--- config.mk ---
export PLATFORM = ihp-sg13g2
export DESIGN_NAME = vram_arbiter
export DESIGN_NICKNAME = d
export VERILOG_FILES = /design/src/rtl/vram_arbiter.sv
export SDC_FILE = /design/constraint.sdc
export NUM_CORES = 1
export LEC_CHECK = 0
export ABC_AREA = 1
export BUFFER_PORTS_ARGS = -buffer_cell sg13g2_buf_2
export CORE_MARGIN = 30
export CORE_UTILIZATION = 35
export CTS_BUF_LIST = sg13g2_buf_4 sg13g2_buf_8 sg13g2_buf_16
export DETAILED_ROUTE_END_ITERATION = 12
export GPL_TIMING_DRIVEN = 0
export RECOVER_POWER = 25
export SYNTH_ARGS = -nofsm -noshare
export SYNTH_HDL_FRONTEND = slang
export SYNTH_SLANG_ARGS = --single-unit
--- constraint.sdc ---
create_clock -name clk -period 1.45 [get_ports clk]
set_input_delay 0.0725 -clock clk [delete_from_list [all_inputs] [get_ports clk]]
set_output_delay 0.0725 -clock clk [all_outputs]
set_load 0.005 [all_outputs]
--- src/rtl/vram_arbiter.sv ---
// vram_arbiter: shares one single-port video SRAM between VGA scan-out and the CPU.
// Video fetches own every even pix in the fetch window on framebuffer lines;
// the CPU gets all other cycles through a three-cycle req/ack handshake.
module vram_arbiter #(
   parameter int unsigned ADDR_W      = 16,
   parameter int unsigned LINE_BYTES  = 200,
   parameter int unsigned V_LINES     = 300,
   parameter int unsigned FETCH_FIRST = 6,
   parameter int unsigned FETCH_LAST  = 404
) (
   input  logic              clk,
   input  logic              reset,
   input  logic [8:0]        pix,
   input  logic [8:0]        line,
   input  logic              visible,
   output logic [3:0]        color,
   output logic [ADDR_W-1:0] mem_addr,
   output logic [7:0]        mem_wdata,
   output logic              mem_we,
   input  logic [7:0]        mem_rdata,
   input  logic              cpu_req,
   input  logic              cpu_we,
   input  logic [ADDR_W-1:0] cpu_addr,
   input  logic [7:0]        cpu_wdata,
   output logic              cpu_ack,
   output logic [7:0]        cpu_rdata
);

   typedef enum logic [1:0] {
      IDLE = 2'd0,
      CAPT = 2'd1,
      ACK  = 2'd2
   } state_t;

   state_t              state_q, state_d;
   logic [ADDR_W-1:0]   line_base_q;
   logic [7:0]          pix_byte_q;
   logic                vslot_q;
   logic                cpu_we_q;
   logic                cpu_ack_q;
   logic [7:0]          cpu_rdata_q;
   logic                vslot_c;
   logic                grant_c;
   logic [ADDR_W-1:0]   video_addr_c;

   // Video slot decode and fetch address for the current beam position.
   always_comb begin
      vslot_c      = (line < 9'(V_LINES)) && !pix[0] &&
                     (pix >= 9'(FETCH_FIRST)) && (pix <= 9'(FETCH_LAST));
      video_addr_c = line_base_q + ADDR_W'((pix - 9'(FETCH_FIRST)) >> 1);
   end

   // CPU handshake next-state and SRAM port mux; video always wins its slot.
   always_comb begin
      state_d   = state_q;
      grant_c   = 1'b0;
      mem_addr  = cpu_addr;
      mem_wdata = cpu_wdata;
      mem_we    = 1'b0;
      if (vslot_c) begin
         mem_addr = video_addr_c;
      end
      case (state_q)
         IDLE: begin
            if (cpu_req && !vslot_c && !reset) begin
               grant_c = 1'b1;
               mem_we  = cpu_we;
               state_d = CAPT;
            end
         end
         CAPT:    state_d = ACK;
         ACK:     state_d = IDLE;
         default: state_d = IDLE;
      endcase
   end

   // State, handshake and video data registers.
   always_ff @(posedge clk) begin
      if (reset) begin
         state_q     <= IDLE;
         line_base_q <= '0;
         pix_byte_q  <= '0;
         vslot_q     <= 1'b0;
         cpu_we_q    <= 1'b0;
         cpu_ack_q   <= 1'b0;
         cpu_rdata_q <= '0;
      end else begin
         state_q     <= state_d;
         line_base_q <= ADDR_W'(line) * ADDR_W'(LINE_BYTES);
         vslot_q     <= vslot_c;
         cpu_ack_q   <= (state_q == CAPT);
         if (vslot_q) begin
            pix_byte_q <= mem_rdata;
         end
         if (grant_c) begin
            cpu_we_q <= cpu_we;
         end
         if ((state_q == CAPT) && !cpu_we_q) begin
            cpu_rdata_q <= mem_rdata;
         end
      end
   end

   // Even pix shows the high nibble, odd pix the low nibble.
   always_comb begin
      color = visible ? (pix[0] ? pix_byte_q[3:0] : pix_byte_q[7:4]) : 4'h0;
   end

   assign cpu_ack   = cpu_ack_q;
   assign cpu_rdata = cpu_rdata_q;

endmodule
==> run metrics <==
status finished with violations; failing checks setup timing; Worst-Skew Late Latency 0.22 ns; peak supply drop 5200 uV; Total GRT Usage 0.0530; TritonCTS buffer count 9; kind of cell adding the most delay to the critical path simple AND/OR/NAND/NOR gates; maximum fanout along the worst path 4; drt first-iter violations 152; Metal3 usage 0.0863; register area 1670 sq um; synth unique cells 27; Die Y 176 um; CTS Buffer Depth 2; Reg2Reg Setup Slack 0.41 ns; drt drc 0; synth-to-layout area growth 40.4%; clk sink count 34; max-fanout violation count 0; max_slew headroom 0.919; Clock Skews 0.00496 ns; power per cell area 380 nW/um^2; setup_tns -1.11 ns; pre-CTS setup slack -0.293 ns; largest net degree at the start of global routing 9; post-route cell area 6660 sq um; WL final 12200 um; crit start category primary input; ANT cells 0; DRT Pass-1 Iters 4; row count 30; nets@finish 628; Hold Vio Cnt, Final 0; area occupied by multi-input gates 2640 sq um; die width 176 um; Crit path top cell by count nand2_2; Worst Tran Pin Value 0.202 ns; CP Cell Sequence buf_16 > nand2_2 > nand3_1 > inv_1 > nand2_2 > xnor2_1 > xor2_1 > nand2_1 > nand2_2 > nand2_2 > nand2_2 > nand3_1 > nand2_2 > nand2_2 > nand2_2 > nand3_1 > nand2_1 > nand2_1 > nand3_1 > nand2_1 > buf_2; share of layout cells above drive strength 1 0.255; core box area 13100 sq um; Vias/cell 5.05; Final ANT Viol Nets 0; Leakage Power 439 nW; RSZ-0062 raised after global routing true; routability cong. 0.559; Post-Synthesis Cells 377; worst setup path startpoint pix[2]; IO Pins 93; die area 31100 sq um; grt Metal2 use 0.131; hpwl dp 9970 um; root buf cell buf_4; hold_buf cts 0; worst path buffer plus inverter count 3; Crit. End Element output port; Global Route Metal4 Usage 0; Min Hold Slack 0.0269 ns; fillers 803; Initial Util 0.361; Tapcells 0; Clock Pin Slew Worst Setup and Hold Paths 0.04 ns; placed cells 502; HP Class in -> reg; Req. time, crit path 1.38 ns; CP peak stage delay 0.17 ns; Crit Path Class in -> out; first-pass GRT wire length 18600 um; Synth Register Bits 34; initial antenna violation count 0; stages on the worst setup path 21; placed cell areas 5790 sq um; fin cells 577; slowest stage cell, crit path xor2_1; Max-Cap Viols 0; syn avg cell area 12.6 sq um; final setup fails 9; R2R Path End cpu_rdata[7]; FMAX 596 MHz; sequential area share after synthesis 0.351; Tmin final 1.68 ns; drt wl/cell 21.2 um; grt peak-use layer Metal2; Worst Path Arrival 1.61 ns; Reg-to-Reg Start state_q[1]; CTS tree done; post-layout util 0.507; vias in the first global route 3070; final worst-path cycle share 1.16; port buffer count 81; YS warnings 1; synthesized area 4740 sq um; Power Total 2.53 mW; H-Tree Depth 3; Slew Viols, Final 0; reg2reg path depth 7; post-route setup slack -0.229 ns; routed via count 2913; crit path capture mem_addr[14]; total grt overflow 0
## worst min path at each step
stage	from	endpoint	slack (ns)	depth (start not counted)
after floorplan	line[1]	line_base_q[4]	0.16	1
after global placement	mem_rdata[5]	pix_byte_q[5]	0.25	3
after detailed placement	mem_rdata[4]	pix_byte_q[4]	0.25	3
after CTS	mem_rdata[5]	pix_byte_q[5]	0.02	3
after global routing	line[1]	line_base_q[4]	0.006	2
final	line[1]	line_base_q[4]	0.03	2
## layer usage
| metal | share of wire | vias up | routed length [um] |
|---|---|---|---|
| Metal1 | - | 1585 | - |
| Metal2 | 0.54 | 1274 | 6550 |
| Metal3 | 0.44 | 54 | 5430 |
| Metal4 | 0.021 | 0 | 257 |
| Metal5 | 0 | - | 0 |
## state kept, by name, summed over array words and instances, names as in the netlist
| name | count |
|---|---|
| cpu_rdata | 8 |
| vslot_q | 1 |
| cpu_ack | 1 |
| state_q | 2 |
| line_base_q | 13 |
| pix_byte_q | 8 |
| cpu_we_q | 1 |
## layout make-up
cell class / instances / area share
Sequential cell: 34 / 0.250
Timing Repair Buffer: 152 / 0.214
Clock inverter: 6 / 0.00491
Tie cell: 34 / 0.0371
Clock buffer: 9 / 0.0196
Multi-Input combinational cell: 267 / 0.396
Inverter: 55 / 0.0496
Buffer: 20 / 0.0284
## synthesized netlist by cell type
cell	instances	area, sq um
inv_1	51	278
xor2_1	7	102
nand3b_1	3	38.1
tiehi	1	7.26
xnor2_1	28	406
buf_8	1	23.6
dfrbpq_1	34	1670
nand2_2	20	218
nor3_1	4	36.3
and3_1	2	25.4
nor2_2	4	43.5
nor2_1	24	174
buf_2	2	18.1
inv_2	4	29.0
nand2b_1	5	45.4
a21oi_1	41	372
buf_1	16	116
a21o_1	4	50.8
nor2b_1	9	81.6
nand2_1	49	356
a21oi_2	3	43.5
nand3_1	17	154
nand4_1	4	43.5
a22oi_1	1	10.8
o21ai_1	41	372
nand2b_2	1	14.5
buf_4	1	14.5
## cells in the final DEF (no fill, tap or decap), drive strengths merged
cell,instances
xor2,7
buf,181
a21o,4
tiehi,34
dfrbpq,34
nor2,28
nand3,17
and3,2
a21oi,44
nand2b,6
xnor2,28
o21ai,41
nor3,4
nand2,69
nor2b,9
nand3b,3
inv,61
a22oi,1
nand4,4
## report_power, final
group          switching [mW]  internal, mW  total (mW)
combinational           0.341         0.324       0.665
sequential             0.0327          1.37        1.40
clock                   0.223         0.239       0.463
## logic make-up after synthesis
family | after synthesis | share of synthesized area
flops | 34 | 0.351
compound gates | 90 | 0.179
buf+inv | 75 | 0.101
other cells | 1 | 0.00153
simple gates | 142 | 0.260
xor+xnor | 35 | 0.107
## repair_timing
item	in CTS	in global routing
pin swaps	23	22
gates resized for setup	16	33
endpoints found under the hold margin	0	0
setup buffers	78	19
endpoints found under the setup margin	15	18
No activity file was read; power rests on OpenSTA's default activity.
